**src/rtl/sum_latch_uart_tx_p.sv**
```systemverilog
// Sum-latch UART transmitter: latches two operands, keeps their sum and sends it as LSB-first UART bytes.
// Optional macro SUMLATCH_UART_PARITY_EN adds an even-parity bit per byte (8E1 instead of 8N1).
module sum_latch_uart_tx_p #(
  parameter int DATA_W  = 8,
  parameter int CLK_DIV = 4
) (
  input  logic              clk,
  input  logic              reset_n,
  input  logic              save_a_n,
  input  logic              save_b_n,
  input  logic [DATA_W-1:0] data_input,
  input  logic              uart_tx_en,
  output logic              uart_txd,
  output logic              uart_tx_busy,
  output logic [DATA_W:0]   sum_out
);

  localparam int NBYTES = (DATA_W + 8) / 8;
  localparam int SH_W   = 8 * NBYTES;
  localparam int TMR_W  = $clog2(CLK_DIV);
  localparam int CNT_W  = 3;

  typedef enum logic [2:0] {
    ST_IDLE   = 3'd0,
    ST_START  = 3'd1,
    ST_DATA   = 3'd2,
`ifdef SUMLATCH_UART_PARITY_EN
    ST_PARITY = 3'd3,
`endif
    ST_STOP   = 3'd4
  } state_e;

  function automatic logic parity8(input logic [7:0] b);
    parity8 = ^b;
  endfunction

  // Pin order in the synchroniser vectors: {tx_en, save_b_n, save_a_n}
  logic [2:0] sync1_q, sync2_q, hist_q;
  logic       a_fall_s, b_fall_s, tx_rise_s;

  logic [DATA_W-1:0] reg_a_q, reg_a_d, reg_b_q, reg_b_d;
  logic [DATA_W:0]   sum_q, sum_d;

  state_e           state_q;
  logic [TMR_W-1:0] tmr_q;
  logic [2:0]       bit_cnt_q;
  logic [CNT_W-1:0] byte_cnt_q;
  logic [SH_W-1:0]  shift_q;
  logic             txd_q, busy_q;
`ifdef SUMLATCH_UART_PARITY_EN
  logic             par_q;
`endif
  logic             bit_end_s;

  // Two-stage synchroniser plus history stage, reset to the idle pin levels
  always_ff @(posedge clk or negedge reset_n) begin
    if (!reset_n) begin
      sync1_q <= 3'b011;
      sync2_q <= 3'b011;
      hist_q  <= 3'b011;
    end else begin
      sync1_q <= {uart_tx_en, save_b_n, save_a_n};
      sync2_q <= sync1_q;
      hist_q  <= sync2_q;
    end
  end

  assign a_fall_s  = ~sync2_q[0] & hist_q[0];
  assign b_fall_s  = ~sync2_q[1] & hist_q[1];
  assign tx_rise_s = sync2_q[2] & ~hist_q[2];
  assign bit_end_s = (tmr_q == TMR_W'(CLK_DIV - 1));

  // Operand capture and next sum, carry kept in the extra MSB
  always_comb begin
    reg_a_d = reg_a_q;
    reg_b_d = reg_b_q;
    if (a_fall_s) begin
      reg_a_d = data_input;
    end else begin
      reg_a_d = reg_a_q;
    end
    if (b_fall_s) begin
      reg_b_d = data_input;
    end else begin
      reg_b_d = reg_b_q;
    end
    sum_d = {1'b0, reg_a_q} + {1'b0, reg_b_q};
  end

  // Operand and sum registers
  always_ff @(posedge clk or negedge reset_n) begin
    if (!reset_n) begin
      reg_a_q <= '0;
      reg_b_q <= '0;
      sum_q   <= '0;
    end else begin
      reg_a_q <= reg_a_d;
      reg_b_q <= reg_b_d;
      sum_q   <= sum_d;
    end
  end

  // Transmit FSM; txd and busy change on the same edge as the state so both stay registered
  always_ff @(posedge clk or negedge reset_n) begin
    if (!reset_n) begin
      state_q    <= ST_IDLE;
      tmr_q      <= '0;
      bit_cnt_q  <= '0;
      byte_cnt_q <= '0;
      shift_q    <= '0;
      txd_q      <= 1'b1;
      busy_q     <= 1'b0;
`ifdef SUMLATCH_UART_PARITY_EN
      par_q      <= 1'b0;
`endif
    end else begin
      case (state_q)
        ST_IDLE: begin
          txd_q  <= 1'b1;
          busy_q <= 1'b0;
          tmr_q  <= '0;
          if (tx_rise_s) begin
            shift_q    <= SH_W'(sum_q);
            byte_cnt_q <= '0;
            state_q    <= ST_START;
            txd_q      <= 1'b0;
            busy_q     <= 1'b1;
          end
        end
        ST_START: begin
          if (bit_end_s) begin
            tmr_q     <= '0;
            bit_cnt_q <= '0;
            txd_q     <= shift_q[0];
            state_q   <= ST_DATA;
`ifdef SUMLATCH_UART_PARITY_EN
            par_q     <= parity8(shift_q[7:0]);
`endif
          end else begin
            tmr_q <= tmr_q + TMR_W'(1);
          end
        end
        ST_DATA: begin
          if (bit_end_s) begin
            tmr_q   <= '0;
            // Shifting after every bit leaves the next byte aligned at bit 0
            shift_q <= shift_q >> 1;
            if (bit_cnt_q == 3'd7) begin
`ifdef SUMLATCH_UART_PARITY_EN
              txd_q   <= par_q;
              state_q <= ST_PARITY;
`else
              txd_q   <= 1'b1;
              state_q <= ST_STOP;
`endif
            end else begin
              bit_cnt_q <= bit_cnt_q + 3'd1;
              txd_q     <= shift_q[1];
            end
          end else begin
            tmr_q <= tmr_q + TMR_W'(1);
          end
        end
`ifdef SUMLATCH_UART_PARITY_EN
        ST_PARITY: begin
          if (bit_end_s) begin
            tmr_q   <= '0;
            txd_q   <= 1'b1;
            state_q <= ST_STOP;
          end else begin
            tmr_q <= tmr_q + TMR_W'(1);
          end
        end
`endif
        ST_STOP: begin
          if (bit_end_s) begin
            tmr_q <= '0;
            if (byte_cnt_q < CNT_W'(NBYTES - 1)) begin
              byte_cnt_q <= byte_cnt_q + CNT_W'(1);
              txd_q      <= 1'b0;
              state_q    <= ST_START;
            end else begin
              busy_q  <= 1'b0;
              state_q <= ST_IDLE;
            end
          end else begin
            tmr_q <= tmr_q + TMR_W'(1);
          end
        end
        default: begin
          state_q <= ST_IDLE;
          txd_q   <= 1'b1;
          busy_q  <= 1'b0;
          tmr_q   <= '0;
        end
      endcase
    end
  end

  assign uart_txd     = txd_q;
  assign uart_tx_busy = busy_q;
  assign sum_out      = sum_q;

endmodule

```
**config.mk**
```make
export PLATFORM = ihp-sg13g2
export DESIGN_NAME = sum_latch_uart_tx_p
export DESIGN_NICKNAME = d
export VERILOG_FILES = /design/src/rtl/sum_latch_uart_tx_p.sv
export SDC_FILE = /design/constraint.sdc
export NUM_CORES = 1
export LEC_CHECK = 0
export ABC_AREA = 1
export BUFFER_PORTS_ARGS = -buffer_cell sg13g2_buf_2
export CAP_MARGIN = 20
export CORE_MARGIN = 20
export CORE_UTILIZATION = 46
export DETAILED_ROUTE_END_ITERATION = 12
export GPL_ROUTABILITY_DRIVEN = 0
export PLACE_DENSITY_LB_ADDON = 0.3
export SYNTH_ARGS = -nofsm -noshare
export SYNTH_HDL_FRONTEND = slang
export SYNTH_SLANG_ARGS = --single-unit
```
**constraint.sdc**
```tcl
create_clock -name clk -period 1.85 [get_ports clk]
set_input_delay 0.0925 -clock clk [delete_from_list [all_inputs] [get_ports clk]]
set_output_delay 0.0925 -clock clk [all_outputs]
set_load 0.1 [all_outputs]
```
======== Word level (Yosys, flattened, before mapping) ========
Index checks and enable logic that the tools add are counted.
storage, ports and cells
  output and inout bits ................... 11
  logic and storage cells ................. 81
  register bits after elaboration ......... 63
cells by class
  $lt $le $gt $ge ......................... 1
  bitwise logic cells ..................... 7
  equal/unequal tests ..................... 13
  muxes and demuxes ....................... 31
  reduce and logical (&&, ||, !) cells .... 12
  $add $sub $neg .......................... 4
operators with widths
  operator               count
  $mux W3                11
  $mux W16               2
  $pmux W16 S2           1
  $ne A2 B2 Y1 const B   8
  $pmux W3 S2            2
  $pmux W3 S4            1
  $reduce_and A4 Y1      3
  $mux W1                10
  $add A8 B8 Y9          1
  $add A3 B1 Y3 const B  2
  $eq A3 B3 Y1 const B   2
  $reduce_and A3 Y1      2
  $reduce_bool A2 Y1     3
  $reduce_and A5 Y1      1
  $mux W2                2
  $not A1 Y1             4
  $pmux W1 S4            1
  $and A1 B1 Y1          3
  $eq A3 B1 Y1 const B   1
  $eq A3 B2 Y1 const B   1
  $logic_not A3 Y1       1
  $lt A3 B1 Y1 const B   1
  $pmux W1 S3            1
  $reduce_or A3 Y1       1
  3 further kinds        3

======== Depth between registers and ports, before layout ========
Gate-level depths: netlist of run 1.
  word-level depth ........................ 4
  mapped depth ............................ 14
  gate-level depth less buffers ........... 14

======== Worst setup path before layout of run 1 ========
No wires, ideal clock.
  path kind ............................... reg2reg
  from .................................... reg reg_b_q[0]
  to ...................................... reg sum_q[8] (netlist: sum_out[8])
  clock period less this slack ............ 1.041 ns
  stages on the path, launching flop included .. 15
  data required time ...................... 1.733 ns
  buffers on the path ..................... 0
  setup slack ............................. 0.809 ns
  arrival ................................. 0.924 ns
  library setup time ...................... 0.117 ns
  cells stage by stage .................... dfrbpq_1 nand2_2 o21ai_1 nand2_1 nand2_2 nand2_2 nand2_2 nand2_2 nand2_2 nand2_2 nand2_2 nand2_2 nand2_2 nand2_1 nand2_1
between the ends
  word-level cells in the longest chain between the ends .. 1
ends and longest elaborated chain
  what                      line  source
  start: declaration        41    logic [DATA_W-1:0] reg_a_q, reg_a_d, reg_b_q, reg_b_d;
  start signal: assignment  98    reg_b_q <= reg_b_d;
  $add A8 B8 Y9             87    sum_d = {1'b0, reg_a_q} + {1'b0, reg_b_q};
  named net sum_d[8]        42    logic [DATA_W:0] sum_q, sum_d;
  end signal: assignment    99    sum_q <= sum_d;
  end: declaration          42
The timed path passes the listed nets, and every way through them passes these cells.
A chain may end at the register's enable or synchronous reset.

======== Final worst setup path of run 1 ========
  from .................................... reg state_q[0]
  to ...................................... reg shift_q[3]
between the ends
  word-level cells in the longest chain between the ends .. 3
ends and longest elaborated chain
  what                                                          line  source
  start: declaration                                            44    state_e state_q;
  start signal: assignment                                      106   state_q <= ST_IDLE;
  start signal: assignment                                      125   state_q <= ST_START;
  start signal: assignment                                      135   state_q <= ST_DATA;
  $eq A3 B2 Y1 or $logic_not A3 Y1 (tied branches)              117   case (state_q)
  $ne A2 B2 Y1 (no line) or $reduce_bool A2 Y1 (tied branches)  -
  $reduce_and A3 Y1 (no line)                                   -
  end signal: assignment                                        123   shift_q <= SH_W'(sum_q);
  end signal: assignment                                        147   shift_q <= shift_q >> 1;
  end: declaration                                              48    logic [SH_W-1:0] shift_q;
Parallel ways exist; a longest one is shown, timed or not.

==> flow_metrics.tcl, run 1 <==
set metrics [dict create \
    ant_nets 0 \
    num_io_pins 24 \
    worst_ep_required_time_ns 1.95 \
    timing.clock.skew_ns 0.00507 \
    fp.dieArea_mm2 0.0191 \
    fillers 517 \
    min-delay-path-class "primary input to flip-flop" \
    synthDistinctLibCells 25 \
    fin_area_mm2 0.00492 \
    report.final.hold_viol_count 0 \
    cts_hold_repair.buffers 3 \
    cp.arrival_ns 1.33 \
    antenna_found_initial 0 \
    crit_path_start "state_q[0]" \
    cts_htree_levels 3 \
    maxSlewViolCount 0 \
    clk_pin_slew_ns 0.05 \
    port_buffers 23 \
    vias 1642 \
    avgRoutedWirePerCell_um 18.9 \
    numClockSinks 56 \
    core_area_mm2 0.00921 \
    cts_buffer_depth 2 \
    grtUsageTotal 0.0439 \
    report.power.total_mw 3.52 \
    grt_first_pass_wirelength_um 9530 \
    register_bit_total_from_synthesis 56 \
    setup_viol 0 \
    worst_ir_drop_vdd_mv 8.80 \
    cts.repair.resized 0 \
    floorplan.rows 25 \
    tritoncts "done" \
    ys_seq_area_frac 0.620 \
    number_of_clock_buffers_inserted_by_tritoncts 9 \
    post-cts-setup-buffer-count 0 \
    crit_path_max_incr_delay_ns 0.22 \
    net_count_reported_at_finish 316 \
    tapcell_cnt 0 \
    comb_power_share 0.282 \
    die_w_um 138 \
    drt-pass1-iter-count 4 \
    crit_path_end_kind "flip-flop" \
    run_status "finished, final reports clean" \
    cpMostUsedCell "buf_1" \
    height_of_the_die_um 138 \
    slew_headroom 0.905 \
    yosysWarnings 1 \
    timing.fmax_mhz 811 \
    intPower_mw 2.49 \
    grt_setup_unrepaired "false" \
    grt_max_degree 9 \
    synthesis.area_mm2 0.00442 \
    critical_path.max_fanout 8 \
    sw_frac_of_total 0.291 \
    crit_path_cell_trace "nor3_1 -> nand3_1 -> nand2_2 -> buf_1 -> buf_1 -> nand2_1 -> o21ai_1" \
    layout.cells.most_common "dfrbpq_1" \
    net-switching-power_mw 1.02 \
    mostFrequentLayoutCells "dfrbpq_1, nand2_1, inv_1" \
    power.share.clock 0.116 \
    postSynthAreaPerCell_um2 17.6 \
    layout_worst_path_cycle_share 0.666 \
    detailed_place.area_mm2 0.00474 \
    syn_nets 265 \
    p_leak_nw 291 \
    layout-area-overhead-vs-synth_pct 11.2 \
    ff2ff_path_depth 7 \
    vias_in_the_first_global_route 1725 \
    timing.critical_path.from_type "flip-flop" \
    total_routed_length_um 5690 \
    tns_ns 0 \
    via_per_inst 5.46 \
    ctsRootBufferMaster "buf_4" \
    fanout_violations 0 \
    initial_core_util 0.480 \
    route.detailed.drc 0 \
    insertedDiodeCount 0 \
    grt-ovfl-total 0 \
    dp_slack_ns 0.635 \
    timing.reg2reg.setup_slack_ns 0.62 \
    post_route_cells_drive_above_1_share 0.183 \
    critical_path.reg2reg.startpoint "state_q[0]" \
    crit_path_end "shift_q[3]" \
    syn_inst 252 \
    power.sequential.fraction 0.602 \
    finalWorstSetupSlack_ns 0.618 \
    reg2reg_to "shift_q[3]" \
    maxCapViolCount 0 \
    worstSetupPathType "flip-flop to flip-flop" \
    worst_hold_slack_ns 0.0478 \
    worst-slew-pin-transition_ns 0.237 \
    worst_skew_pair_latency_ns 0.23 \
    initialDrtViolationCount 70 \
    post-dp-hpwl_um 4510 \
    final.min_clock_period_ns 1.23 \
    critPathSlowestCell "dfrbpq_1" \
    powerDensity_mw_per_mm2 715 \
]
how the worst min path moves through the flow:
| stage | from | end | cells past startpoint |
|---|---|---|---|
| final | data_input[3] | reg_b_q[3] | 3 |
| after global routing | data_input[6] | reg_b_q[6] | 3 |
| after CTS | data_input[3] | reg_b_q[3] | 3 |
| after detailed placement | sync1_q[2] | sync2_q[2] | 0 |
| after global placement | sync1_q[0] | sync2_q[0] | 0 |
| after floorplan | uart_tx_en | sync1_q[2] | 0 |
registers in the layout (all words and copies together), names as in the netlist:
signal and cells:
sync1_q 3, sync2_q 3, reg_b_q 8, state_q 3
bit_cnt_q 3, shift_q 9, sum_out 9, reg_a_q 8
uart_tx_busy 1, hist_q 3, byte_cnt_q 3, uart_txd 1
tmr_q 2
logic make-up after synthesis:
family | after synthesis | share of synthesized area
XOR/XNOR | 13 | 0.0427
AO/OA/AOI/OAI | 49 | 0.105
buffers and inverters | 41 | 0.0533
multiplexers | 1 | 0.00410
flip-flops | 56 | 0.620
AND/OR/NAND/NOR | 92 | 0.175
stage by stage:
step                      utilization  instances
after floorplan                     -        252
after global routing            0.534        301
after CTS                       0.534        301
final                           0.534        301
after detailed placement        0.515        289
after global placement          0.515        289
synthesized netlist by cell type:
| cell type | count | area (um^2) |
|---|---|---|
| a21oi_2 | 2 | 29.0 |
| and3_1 | 1 | 12.7 |
| nor2_1 | 13 | 94.3 |
| dfrbpq_1 | 56 | 2740 |
| buf_2 | 1 | 9.07 |
| a21o_1 | 1 | 12.7 |
| o21ai_1 | 30 | 272 |
| a21oi_1 | 15 | 136 |
| inv_2 | 2 | 14.5 |
| and2_1 | 1 | 9.07 |
| nor2b_1 | 2 | 18.1 |
| inv_1 | 35 | 191 |
| buf_1 | 3 | 21.8 |
| nand2_1 | 47 | 341 |
| nor2b_2 | 1 | 12.7 |
| nand2b_1 | 3 | 27.2 |
| xnor2_1 | 1 | 14.5 |
| nor3_2 | 2 | 32.7 |
| nand3_1 | 3 | 27.2 |
| mux2_1 | 1 | 18.1 |
| nor3_1 | 5 | 45.4 |
| nor2_2 | 2 | 21.8 |
| xor2_1 | 12 | 174 |
| nand2_2 | 12 | 131 |
| a221oi_1 | 1 | 14.5 |
layout make-up:
type	count	area [um^2]	share of cell area
Clock buffer	9	131	0.0265
Timing Repair Buffer	44	397	0.0808
Multi-Input combinational cell	155	1440	0.294
Inverter	37	205	0.0417
Sequential cell	56	2740	0.558
worst max-delay path: cells and delay by family (launching register included):
family                 cells  cell delay, ns
buffers and inverters      2            0.32
flip-flops                 1            0.22
AND/OR/NAND/NOR            4            0.52
AO/OA/AOI/OAI              1            0.04
layer usage:
metal | GRT usage | part of all wire | vias up | wire, um
Metal3 | 0.0726 | 0.46 | 10 | 2600
Metal1 | - | - | 937 | -
Metal2 | 0.107 | 0.53 | 695 | 3020
Metal5 | 0 | 0 | - | 0
Metal4 | 0 | 0.011 | 0 | 64
power groups by stage:
stage               Clock, mW  Sequential [mW]  Combinational, mW
global placement            0             2.14              0.988
finish                  0.407             2.12              0.992
CTS                     0.426             2.12               1.00
floorplan                   0             2.39              0.515
global route            0.461             2.14               1.07
detailed placement          0             2.15              0.992
Power figures use the tool's default switching activity.
==> run 2: changes to the inputs <==
--- a/config.mk
+++ b/config.mk
@@ -5,7 +5,7 @@
 export SDC_FILE = /design/constraint.sdc
 export NUM_CORES = 1
 export LEC_CHECK = 0
-export ABC_AREA = 1
+export ABC_AREA = 0
 export BUFFER_PORTS_ARGS = -buffer_cell sg13g2_buf_2
 export CAP_MARGIN = 20
 export CORE_MARGIN = 20
==> constraint.sdc (replaced) <==
create_clock -name clk -period 1.1 [get_ports clk]
set_input_delay 0.055 -clock clk [delete_from_list [all_inputs] [get_ports clk]]
set_output_delay 0.055 -clock clk [all_outputs]
set_load 0.1 [all_outputs]
==> run 2 against run 1 <==
Effect of this change:
- the flow now finishes with violations (setup timing)
- non-clock buffer count up 39
- worst setup slack worse by 0.66 ns
- clock power up 72%
- sequential share of layout area down 7.2 points
- synthesized area up 8.0%
- critical path depth up 1
- critical endpoint is now sum_out[8]
- largest cell class unchanged
- highest routed layer unchanged
==> flow_metrics.tcl, run 2 <==
set metrics [dict create \
    synth_top_flop_cell "dfrbpq_1" \
    timing.reg2reg.setup_slack_ns -0.04 \
    initialDrtViolationCount 102 \
    ant_nets 0 \
    synth_area_leaders "dfrbpq_1, mux2_1, o21ai_1" \
    synthesis.area_mm2 0.00478 \
    cp_num_cells 8 \
    p_leak_nw 304 \
    worst_hold_slack_ns 0.0264 \
    port_buffers 23 \
    ff2ff_path_depth 8 \
    grt_first_pass_wirelength_um 11800 \
    reg2reg_to "sum_out[8]" \
    grt_max_degree 9 \
    initial_core_util 0.478 \
    post_route_cells_drive_above_1_share 0.180 \
    vias_in_the_first_global_route 1976 \
    worst_ep_required_time_ns 1.21 \
    critical_path.reg2reg.startpoint "reg_b_q[0]" \
    worstHoldEndpoint "reg_b_q[3]" \
    holdCritStartpoint "data_input[3]" \
    register_bit_total_from_synthesis 56 \
    postSynthAreaPerCell_um2 19.5 \
    synth.top_cell.area_share 0.574 \
    dp_slack_ns -0.0613 \
    critical_path.max_fanout 4 \
    number_of_clock_buffers_inserted_by_tritoncts 9 \
    cts_htree_levels 3 \
    clk_pin_slew_ns 0.05 \
    numClockSinks 56 \
    grt-ovfl-total 0 \
    timing.fmax_mhz 876 \
    tns_ns -0.113 \
    antenna_found_initial 0 \
    core_utilization_of_the_finished_layout 0.566 \
    syn_inst 245 \
    cts_buffer_depth 2 \
    worst_skew_pair_latency_ns 0.23 \
    total_routed_length_um 7430 \
    cp.arrival_ns 1.25 \
    num_io_pins 24 \
    route.detailed.drc 0 \
    net_count_reported_at_finish 342 \
    layout_worst_path_cycle_share 1.04 \
    timing.critical_path.from_type "flip-flop" \
    maxCapViolCount 0 \
    crit_path_end_kind "flip-flop" \
    layout-area-overhead-vs-synth_pct 18.5 \
    fp.dieArea_mm2 0.0201 \
    finalWorstSetupSlack_ns -0.0412 \
    avgRoutedWirePerCell_um 22.7 \
    post_synth_most_frequent_cells "dfrbpq_1, mux2_1, o21ai_1" \
    synthDistinctLibCells 28 \
    buffers_inverters_on_critical_path 2 \
    critPathSlowestCell "dfrbpq_2" \
    tapcell_cnt 0 \
    vias 1927 \
    grt_setup_unrepaired "true" \
    fanout_violations 0 \
    syn_nets 258 \
    run_status "finished with violations" \
    via_per_inst 5.89 \
    report.final.hold_viol_count 0 \
    tritoncts "done" \
    mostFrequentLayoutCells "dfrbpq_1, buf_2, buf_1" \
    ys_seq_area_frac 0.574 \
    floorplan.rows 26 \
    height_of_the_die_um 142 \
    worst-slew-pin-transition_ns 0.231 \
    cpLargestDelayFamily "simple AND/OR/NAND/NOR gates" \
    setup_viol 4 \
    ctsRootBufferMaster "buf_4" \
    maxSlewViolCount 0 \
    insertedDiodeCount 0 \
    failed_checks "setup timing" \
    post-dp-hpwl_um 5550 \
    hold_depth 2 \
    yosysWarnings 1 \
    worstSetupPathType "flip-flop to flip-flop" \
    slew_headroom 0.908 \
    timing.clock.skew_ns 0.00633 \
    drt-pass1-iter-count 4 \
    powerDensity_mw_per_mm2 1110 \
    worst_ir_drop_vdd_mv 4.72 \
    layout.cells.most_common "dfrbpq_1" \
    synth_most_common_cell "dfrbpq_1" \
    final.min_clock_period_ns 1.14 \
    crit_path_cell_trace "buf_2 -> and3_1 -> a221oi_1 -> buf_2 -> or2_2 -> a21oi_2 -> nand4_1 -> nand4_1" \
    crit_path_max_incr_delay_ns 0.20 \
    core_area_mm2 0.0100 \
    min-delay-path-class "primary input to flip-flop" \
    die_w_um 142 \
    grtUsageTotal 0.0525 \
    most_area_hungry_cell_type_in_the_yosys_netlist "dfrbpq_1" \
]
run 2: cell types whose count changed in the layout (fill, tap and decap cells not counted), sizes merged, moves of 6 or more:
| cell | before | now |
|---|---|---|
| a21oi | 17 | 11 |
| buf | 50 | 81 |
| dlygate4sd3 | 3 | 11 |
| inv | 37 | 11 |
| mux2 | 1 | 30 |
| nand2 | 59 | 19 |
| o21ai | 30 | 20 |
| xnor2 | 1 | 10 |
| xor2 | 12 | 6 |
run 2: worst reg2reg max path: stages, from the launching register on:
cell,delay (ns)
dfrbpq_2,0.20
buf_2,0.07
and3_1,0.15
a221oi_1,0.05
buf_2,0.10
or2_2,0.15
a21oi_2,0.10
nand4_1,0.14
nand4_1,0.06
run 2: layout make-up:
class,count,area [um^2]
clock buffers,9,131
fillers,536,4340
inverters,11,59.9
multi-input cells,168,1930
flip-flops and latches,56,2750
repair buffers,83,798
run 2: how the worst max path moves through the flow:
stage,from,to
2_1_floorplan,reg_b_q[2],sum_out[8]
3_3_place_gp,reg_a_q[0],sum_out[8]
3_5_place_dp,reg_b_q[1],sum_out[8]
4_1_cts,reg_a_q[0],sum_out[8]
5_1_grt,reg_b_q[0],sum_out[5]
6_report,reg_b_q[0],sum_out[8]
run 2: power breakdown:
group	switching [mW]	internal (mW)
combinational	1.24	0.732
sequential	0.215	3.43
clock	0.397	0.302
run 2: per-stage QoR:
step	instance area (um^2)	total power, mW	instances
global route	5660	6.60	327
floorplan	4780	5.08	245
CTS	5530	6.33	320
global placement	5260	5.54	302
finish	5660	6.31	327
detailed placement	5260	5.59	302
run 2: timing repair:
item,in CTS,in global routing
setup endpoints to repair,3,6
hold endpoints to repair,6,7
hold buffers,5,6
resized for setup,5,7
pin swaps,10,5
setup buffers,4,1
run 2: layer usage:
layer / global-route usage / routed length [um]
Metal4: 0 / 164
Metal3: 0.0754 / 2790
Metal2: 0.143 / 4480
Metal5: 0 / 0
run 2: cells by family after synthesis:
logic type,share of synthesized area
AND/OR/NAND/NOR,0.150
buffers and inverters,0.0285
AO/OA/AOI/OAI,0.0850
flip-flops,0.574
XOR/XNOR,0.0486
multiplexers,0.114
